`src/rtl/vec_scale.sv`:
```
// Two-stage elastic scaler: multiplies every vector element by a signed Q-format
// scale, rounds half toward +inf and saturates, feeding the vector adder.
`ifndef MAX_EMBEDDING_DIM
`define MAX_EMBEDDING_DIM 4
`endif
`ifndef INTEGER_WIDTH
`define INTEGER_WIDTH 16
`endif

module vec_scale #(
  parameter int VEC_LEN    = `MAX_EMBEDDING_DIM,
  parameter int DATA_WIDTH = `INTEGER_WIDTH,
  parameter int FRAC_BITS  = 8
) (
  input  logic                          clk,
  input  logic                          rst,
  input  logic                          vld_in,
  output logic                          rdy_out,
  input  logic [VEC_LEN*DATA_WIDTH-1:0] vec_in,
  input  logic signed [DATA_WIDTH-1:0]  scale_in,
  output logic                          vld_out,
  input  logic                          rdy_in,
  output logic [VEC_LEN*DATA_WIDTH-1:0] vec_out
);

  localparam int PW = 2 * DATA_WIDTH;
  localparam int RW = PW + 1;
  localparam logic signed [RW-1:0] HALF  = RW'(64'sd1 <<< (FRAC_BITS - 1));
  localparam logic signed [RW-1:0] MAX_R = RW'((64'sd1 <<< (DATA_WIDTH - 1)) - 64'sd1);
  localparam logic signed [RW-1:0] MIN_R = -MAX_R - RW'(1);

  // One guard bit above the product keeps the rounding add from wrapping.
  function automatic logic signed [DATA_WIDTH-1:0] round_sat(input logic signed [PW-1:0] p);
    logic signed [RW-1:0] r;
    r = (RW'(p) + HALF) >>> FRAC_BITS;
    if (r > MAX_R)      return MAX_R[DATA_WIDTH-1:0];
    else if (r < MIN_R) return MIN_R[DATA_WIDTH-1:0];
    else                return r[DATA_WIDTH-1:0];
  endfunction

  logic [VEC_LEN*DATA_WIDTH-1:0] vec_p1;
  logic signed [DATA_WIDTH-1:0]  scale_p1;
  logic                          vld_p1;
  logic [VEC_LEN*DATA_WIDTH-1:0] vec_p2;
  logic                          vld_p2;
  logic                          en1;
  logic                          en2;
  logic [VEC_LEN*DATA_WIDTH-1:0] scaled;

  assign en2     = !vld_p2 || rdy_in;
  assign en1     = !vld_p1 || en2;
  assign rdy_out = en1;
  assign vld_out = vld_p2;
  assign vec_out = vec_p2;

  always_comb begin
    logic signed [PW-1:0] prod;
    scaled = '0;
    prod   = '0;
    for (int i = 0; i < VEC_LEN; i++) begin
      prod = PW'($signed(vec_p1[i*DATA_WIDTH +: DATA_WIDTH])) * PW'(scale_p1);
      scaled[i*DATA_WIDTH +: DATA_WIDTH] = round_sat(prod);
    end
  end

  always_ff @(posedge clk) begin
    if (rst) begin
      vec_p1   <= '0;
      scale_p1 <= '0;
      vld_p1   <= 1'b0;
      vec_p2   <= '0;
      vld_p2   <= 1'b0;
    end else begin
      // stage 1: capture operands
      if (en1) begin
        vec_p1   <= vec_in;
        scale_p1 <= scale_in;
        vld_p1   <= vld_in;
      end
      // stage 2: capture rounded, saturated result
      if (en2) begin
        vec_p2 <= scaled;
        vld_p2 <= vld_p1;
      end
    end
  end

endmodule

```
`config.mk`:
```
export PLATFORM = ihp-sg13g2
export DESIGN_NAME = vec_scale
export DESIGN_NICKNAME = d
export VERILOG_FILES = /design/src/rtl/vec_scale.sv
export SDC_FILE = /design/constraint.sdc
export NUM_CORES = 2
export LEC_CHECK = 0
export BUFFER_PORTS_ARGS = -buffer_cell sg13g2_buf_4
export CAP_MARGIN = 10
export CORE_MARGIN = 22
export CORE_UTILIZATION = 45
export DETAILED_ROUTE_END_ITERATION = 6
export HOLD_SLACK_MARGIN = 0.05
export SLEW_MARGIN = 20
export SYNTH_ARGS = -nofsm -noshare
export SYNTH_HDL_FRONTEND = slang
export SYNTH_SLANG_ARGS = --single-unit
```
`constraint.sdc`:
```
create_clock -name clk -period 4.65 [get_ports clk]
set_clock_uncertainty 0.05 [all_clocks]
set_input_delay 0.465 -clock clk [delete_from_list [all_inputs] [get_ports clk]]
set_output_delay 0.465 -clock clk [all_outputs]
set_load 0.01 [all_outputs]
```
=== Yosys cells after proc, flatten, opt, wreduce, memory -nomap -nowiden ===
Index checks and enable logic that the tools add are counted.

* Magnitude comparators: 8
* Multiply operators: 4
* Reductions and logical operators: 4
* $add $sub $neg: 4
* Multiplexer cells: 8

{| class="wikitable"
|+ Operators with widths
! operator !! count
|-
| adder 32 x 9 -> 33 bit (second input constant) || 4
|-
| multiplier 16 x 16 -> 32 bit || 4
|-
| two-way mux 16 bit || 8
|-
| greater-than comparator 25 x 16 -> 1 bit (second input constant) || 4
|-
| less-than comparator 25 x 16 -> 1 bit (second input constant) || 4
|-
| zero test 1 bit || 2
|-
| logical OR 1 bit || 2
|}

* Register bits: 146
* Word-level logic and storage cells: 33
* Output and inout port bits: 66

=== Longest topological paths before layout ===
* Depth in word-level cells: 5
* Gate-level depth with buffers: 47

=== Worst setup path after synthesis ===
Ideal clock, no wire load.

* Kind: register to register
* From: register scale_p1[2]
* To: register vec_p2[27] (netlist: vec_out[27])
* Path slack: -0.092 ns
* Setup time: 0.138 ns
* Buffers on the path: 10
* Arrival: 4.554 ns
* Data required time: 4.462 ns
* Stages on the path, launching flop included: 43
* Clock period less this slack: 4.742 ns
* Cell sequence: dfrbpq_1 > buf_8 > buf_16 > buf_16 > buf_16 > buf_16 > nand2_2 > xnor2_1 > xnor2_1 > nor2b_1 > o21ai_1 > buf_2 > xnor2_1 > xnor2_1 > xor2_1 > nand4_1 > a221oi_1 > buf_2 > [7 not listed] > nor3_1 > o21ai_1 > a21oi_2 > o21ai_1 > a21o_1 > buf_4 > nand2_2 > a221oi_1 > nor4_2 > nor2_1 > xnor2_1 > nor4_2 > nand4_1 > o21ai_1 > buf_8 > buf_16 > nand2_2 > a221oi_1

* Word-level cells in the longest chain between the ends: 5
* Elaborated cells between the ends (all ways): 6
* Classes of those cells: 1 x add/sub; 1 x mul; 2 x order compare; 2 x mux

{| class="wikitable"
|+ RTL lines
! element !! RTL line !! text
|-
| start: declaration || 42 || <nowiki>logic signed [DATA_WIDTH-1:0] scale_p1;</nowiki>
|-
| start signal: assignment || 77 || <nowiki>scale_p1 <= scale_in;</nowiki>
|-
| multiplier 16 x 16 -> 32 bit (*) || 61 || <nowiki>prod = PW'($signed(vec_p1[i*DATA_WIDTH +: DATA_WIDTH])) * PW'(scale_p1);</nowiki>
|-
| adder 32 x 9 -> 33 bit (*) || 35 || <nowiki>r = (RW'(p) + HALF) >>> FRAC_BITS;</nowiki>
|-
| less-than comparator 25 x 16 -> 1 bit || 37 || <nowiki>else if (r < MIN_R) return MIN_R[DATA_WIDTH-1:0];</nowiki>
|-
| two-way mux 16 bit || 37 ||
|-
| two-way mux 16 bit (*) || 36 || <nowiki>if (r > MAX_R) return MAX_R[DATA_WIDTH-1:0];</nowiki>
|-
| end signal: assignment || 82 || <nowiki>vec_p2 <= scaled;</nowiki>
|-
| end: declaration || 44 || <nowiki>logic [VEC_LEN*DATA_WIDTH-1:0] vec_p2;</nowiki>
|}

Every way passes the cells marked *; elsewhere a longest branch is shown, timed or not.
A chain may end at the register's enable or synchronous reset.

=== Worst setup path in the final report ===
* From: register scale_p1[5]
* To: register vec_p2[43] (netlist: vec_out[43])

Same word-level chain as after synthesis.

==> flow_metrics.env <==
export IMPL_clockBufferDepth=3
export IMPL_cp_data_required_time_ns=4.80
export IMPL_final_net_count=13023
export IMPL_crit_slowest_cell="a221oi_1"
export IMPL_pin_count=150
export IMPL_slew_headroom_pct=74.9
export IMPL_nWellTaps=0
export IMPL_grt_overflow_total=0
export IMPL_timing_rr_start="scale_p1[5]$_SDFFE_PP0P_"
export IMPL_min_path_cells=2
export IMPL_place_area_mm2=0.127
export IMPL_fin_crit_sh_pct=114
export IMPL_dp_cells=12681
export IMPL_vias=73431
export IMPL_cts_buffers=49
export IMPL_yosysTopAreaCell="xnor2_1"
export IMPL_fin_area_mm2=0.132
export IMPL_worst_pin_slew_ns=0.630
export IMPL_path_clk_slew_ns=0.02
export IMPL_cap_violations=0
export IMPL_wl_mm=286
export IMPL_finalPower_mw=14.2
export IMPL_worst_slack_ns=-0.646
export IMPL_nFillCells=14449
export IMPL_drc=0
export IMPL_cts_tree="done"
export IMPL_drive_gt1_share_pct=6.79
export IMPL_path_buf_inv=7
export IMPL_htree_levels=5
export IMPL_grt_pass1_vias=68616
export IMPL_cp_arrival_ns=5.45
export IMPL_final_util_pct=55.2
export IMPL_synthDistinctLibCells=40
export IMPL_antenna_found_initial=0
export IMPL_root_buffer="buf_16"
export IMPL_yosys_area_top_type_share_pct=21.8
export IMPL_hold_path_class="flip-flop to flip-flop"
export IMPL_first_iter_violations=4657
export IMPL_seq_area_mm2=0.00717
export IMPL_clock_fmax_mhz=189
export IMPL_violations="fanout limit, setup timing"
export IMPL_routed_via_density=5.67
export IMPL_synth_seq_cells=146
export IMPL_start_util_pct=45.2
export IMPL_slew_violations=0
export IMPL_setup_viol=64
export IMPL_worst_setup_path_type="flip-flop to flip-flop"
export IMPL_fin_cells=12954
export IMPL_firstDrtPassIters=7
export IMPL_crit_path_start_kind="flip-flop"
export IMPL_holdPathEnd="vec_out[41]$_SDFFE_PP0P_"
export IMPL_dp_final_hpwl_mm=243
export IMPL_rsz0062_at_grt="true"
export IMPL_grtUsageTotal_pct=12.5
export IMPL_die_area_mm2=0.285
export IMPL_synth_ff_type="dfrbpq_1"
export IMPL_synth_area_mm2=0.108
export IMPL_worstHoldStart="vec_out[41]$_SDFFE_PP0P_"
export IMPL_synth_yosys_seq_area_share_pct=6.63
export IMPL_syn2layout_area_growth_pct=22.0
export IMPL_grt_max_degree=17
export IMPL_antenna_left=0
export IMPL_clock_latency_ns=0.35
export IMPL_fp_dieH_um=534
export IMPL_status="finished with violations"
export IMPL_crit_path_max_fanout=8
export IMPL_post_drt_wl_per_cell_um=22.1
export IMPL_leakagePower_nw=7340
export IMPL_r2r_cells=38
export IMPL_synth_warnings=1
export IMPL_chipWidth_um=534
export IMPL_peakVddDrop_mv=7.66
export IMPL_critical_path_top_delay_family="compound AO/OA/AOI/OAI gates"
export IMPL_avgSynthCellArea_um2=10.7
export IMPL_crit_path_max_incr_delay_ns=0.27
export IMPL_port_buffers=149
export IMPL_synth_common_cells="nand2_1 (1814), xnor2_1 (1620), o21ai_1 (1050)"
export IMPL_gp_congestion=0.515
export IMPL_hold_violations=0
export IMPL_yosysMostFrequentCell="nand2_1"
export IMPL_setup_worst_path_end_class="flip-flop"
export IMPL_grt_pass1_wl_mm=441
export IMPL_fin_crit_ns=5.30
export IMPL_r2r_end="vec_out[43]$_SDFFE_PP0P_"
export IMPL_yosys_top_cells_area="xnor2_1 (22%), nand2_1 (12%), o21ai_1 (8.8%)"
export IMPL_coreArea_mm2=0.239
export IMPL_rows=129
export IMPL_r2r_slack_ns=-0.65
export IMPL_multi_input_area_mm2=0.0877
export IMPL_cts_sinks=146
export IMPL_drv_fanout=2
export IMPL_p_per_area_mw_per_mm2=108
export IMPL_synth_cells=10124
==> tightest hold or removal path, stage by stage (launching register included) <==
cell      delay (ns)
dfrbpq_1        0.17
inv_1           0.03
a221oi_1        0.06
==> stage by stage <==
step / setup TNS [ns] / hold WS, ns / worst slack [ns]
global route: -55.16 / 0.0658 / -1.03
finish: -31.15 / 0.252 / -0.646
floorplan: -0.829 / 0.224 / -0.0525
detailed placement: -47.02 / 0.248 / -0.890
CTS: -22.30 / 0.0718 / -0.481
global placement: -34.11 / 0.233 / -0.599
==> worst max-delay path by stage <==
stage | from | endpoint | slack [ns] | depth (start not counted)
after floorplan | scale_p1[2]$_SDFFE_PP0P_ | vec_out[27]$_SDFFE_PP0P_ | -0.05 | 42
after global placement | scale_p1[8]$_SDFFE_PP0P_ | vec_out[46]$_SDFFE_PP0P_ | -0.60 | 36
after detailed placement | scale_p1[1]$_SDFFE_PP0P_ | vec_out[46]$_SDFFE_PP0P_ | -0.89 | 41
after CTS | scale_p1[4]$_SDFFE_PP0P_ | vec_out[21]$_SDFFE_PP0P_ | -0.48 | 37
after global routing | scale_p1[2]$_SDFFE_PP0P_ | vec_out[38]$_SDFFE_PP0P_ | -1.03 | 43
final | scale_p1[5]$_SDFFE_PP0P_ | vec_out[43]$_SDFFE_PP0P_ | -0.65 | 38
==> registers in the layout, indices dropped and copies added (netlist names) <==
register and cells:
vld_out 1, vec_out 64, vec_p1 64, vld_p1 1, scale_p1 16
==> kinds of logic after synthesis <==
| logic type | share of synthesized area [%] |
|---|---|
| AO/OA/AOI/OAI | 20.2 |
| multiplexers | 1.04 |
| buffers and inverters | 12.6 |
| AND/OR/NAND/NOR | 31.3 |
| flip-flops | 6.63 |
| other | 0.00672 |
| XOR/XNOR | 28.2 |
==> power breakdown <==
| group | switching, mW | total (mW) | internal [mW] |
|---|---|---|---|
| clock | 0.654 | 2.20 | 1.54 |
| sequential | 0.117 | 2.13 | 2.01 |
| combinational | 5.28 | 9.90 | 4.61 |
| total | 6.05 | 14.2 | 8.16 |
==> routing by layer <==
layer | wire length [um] | vias up | part of all wire [%] | GRT usage (%)
Metal1 | - | 38186 | - | -
Metal2 | 141000 | 32055 | 49 | 30.7
Metal3 | 121000 | 3143 | 42 | 19.6
Metal4 | 23000 | 47 | 8.0 | 0.861
Metal5 | 696 | - | 0.24 | 0
==> layout make-up <==
| type | count | share of cell area [%] |
|---|---|---|
| Clock buffer | 49 | 1.69 |
| Multi-Input combinational cell | 8532 | 66.6 |
| Timing Repair Buffer | 3739 | 24.1 |
| Inverter | 325 | 1.35 |
| Clock inverter | 14 | 0.0579 |
| Tie cell | 146 | 0.805 |
| Sequential cell | 146 | 5.44 |
| Antenna cell | 3 | 0.0124 |
==> cell usage in the layout (no fill, tap or decap), types with 4 or more instances in the layout <==
cell type / synthesis / final
a21o_1: 161 / 159
a21oi_1: 699 / 667
a21oi_2: 19 / 51
a221oi_1: 122 / 122
a22oi_1: 165 / 165
and2_1: 350 / 348
and3_1: 31 / 31
and4_1: 18 / 18
buf_1: 678 / 3063
buf_16: 21 / 58
buf_2: 188 / 328
buf_4: 131 / 201
buf_8: 99 / 131
dfrbpq_1: 146 / 138
dfrbpq_2: 0 / 8
dlygate4sd3_1: 0 / 7
inv_1: 321 / 335
inv_2: 4 / 4
mux2_1: 62 / 62
nand2_1: 1814 / 1798
nand2_2: 26 / 42
nand2b_1: 232 / 232
nand3_1: 149 / 149
nand3b_1: 45 / 45
nand4_1: 92 / 92
nor2_1: 767 / 760
nor2_2: 6 / 13
nor2b_1: 133 / 129
nor2b_2: 0 / 4
nor3_1: 137 / 118
nor3_2: 3 / 22
nor4_1: 20 / 14
nor4_2: 3 / 9
o21ai_1: 1050 / 1050
or2_1: 299 / 298
or3_1: 24 / 24
or4_1: 5 / 5
tiehi: 1 / 146
xnor2_1: 1620 / 1620
xor2_1: 477 / 477
==> what timing repair did <==
item / in CTS / in global routing
endpoints found under the hold margin: 7 / 0
pin swaps: 133 / 235
setup buffers: 87 / 124
resized for setup: 82 / 118
setup endpoints to repair: 64 / 64
hold buffers: 7 / 0
(Power assumes the default switching activity.)
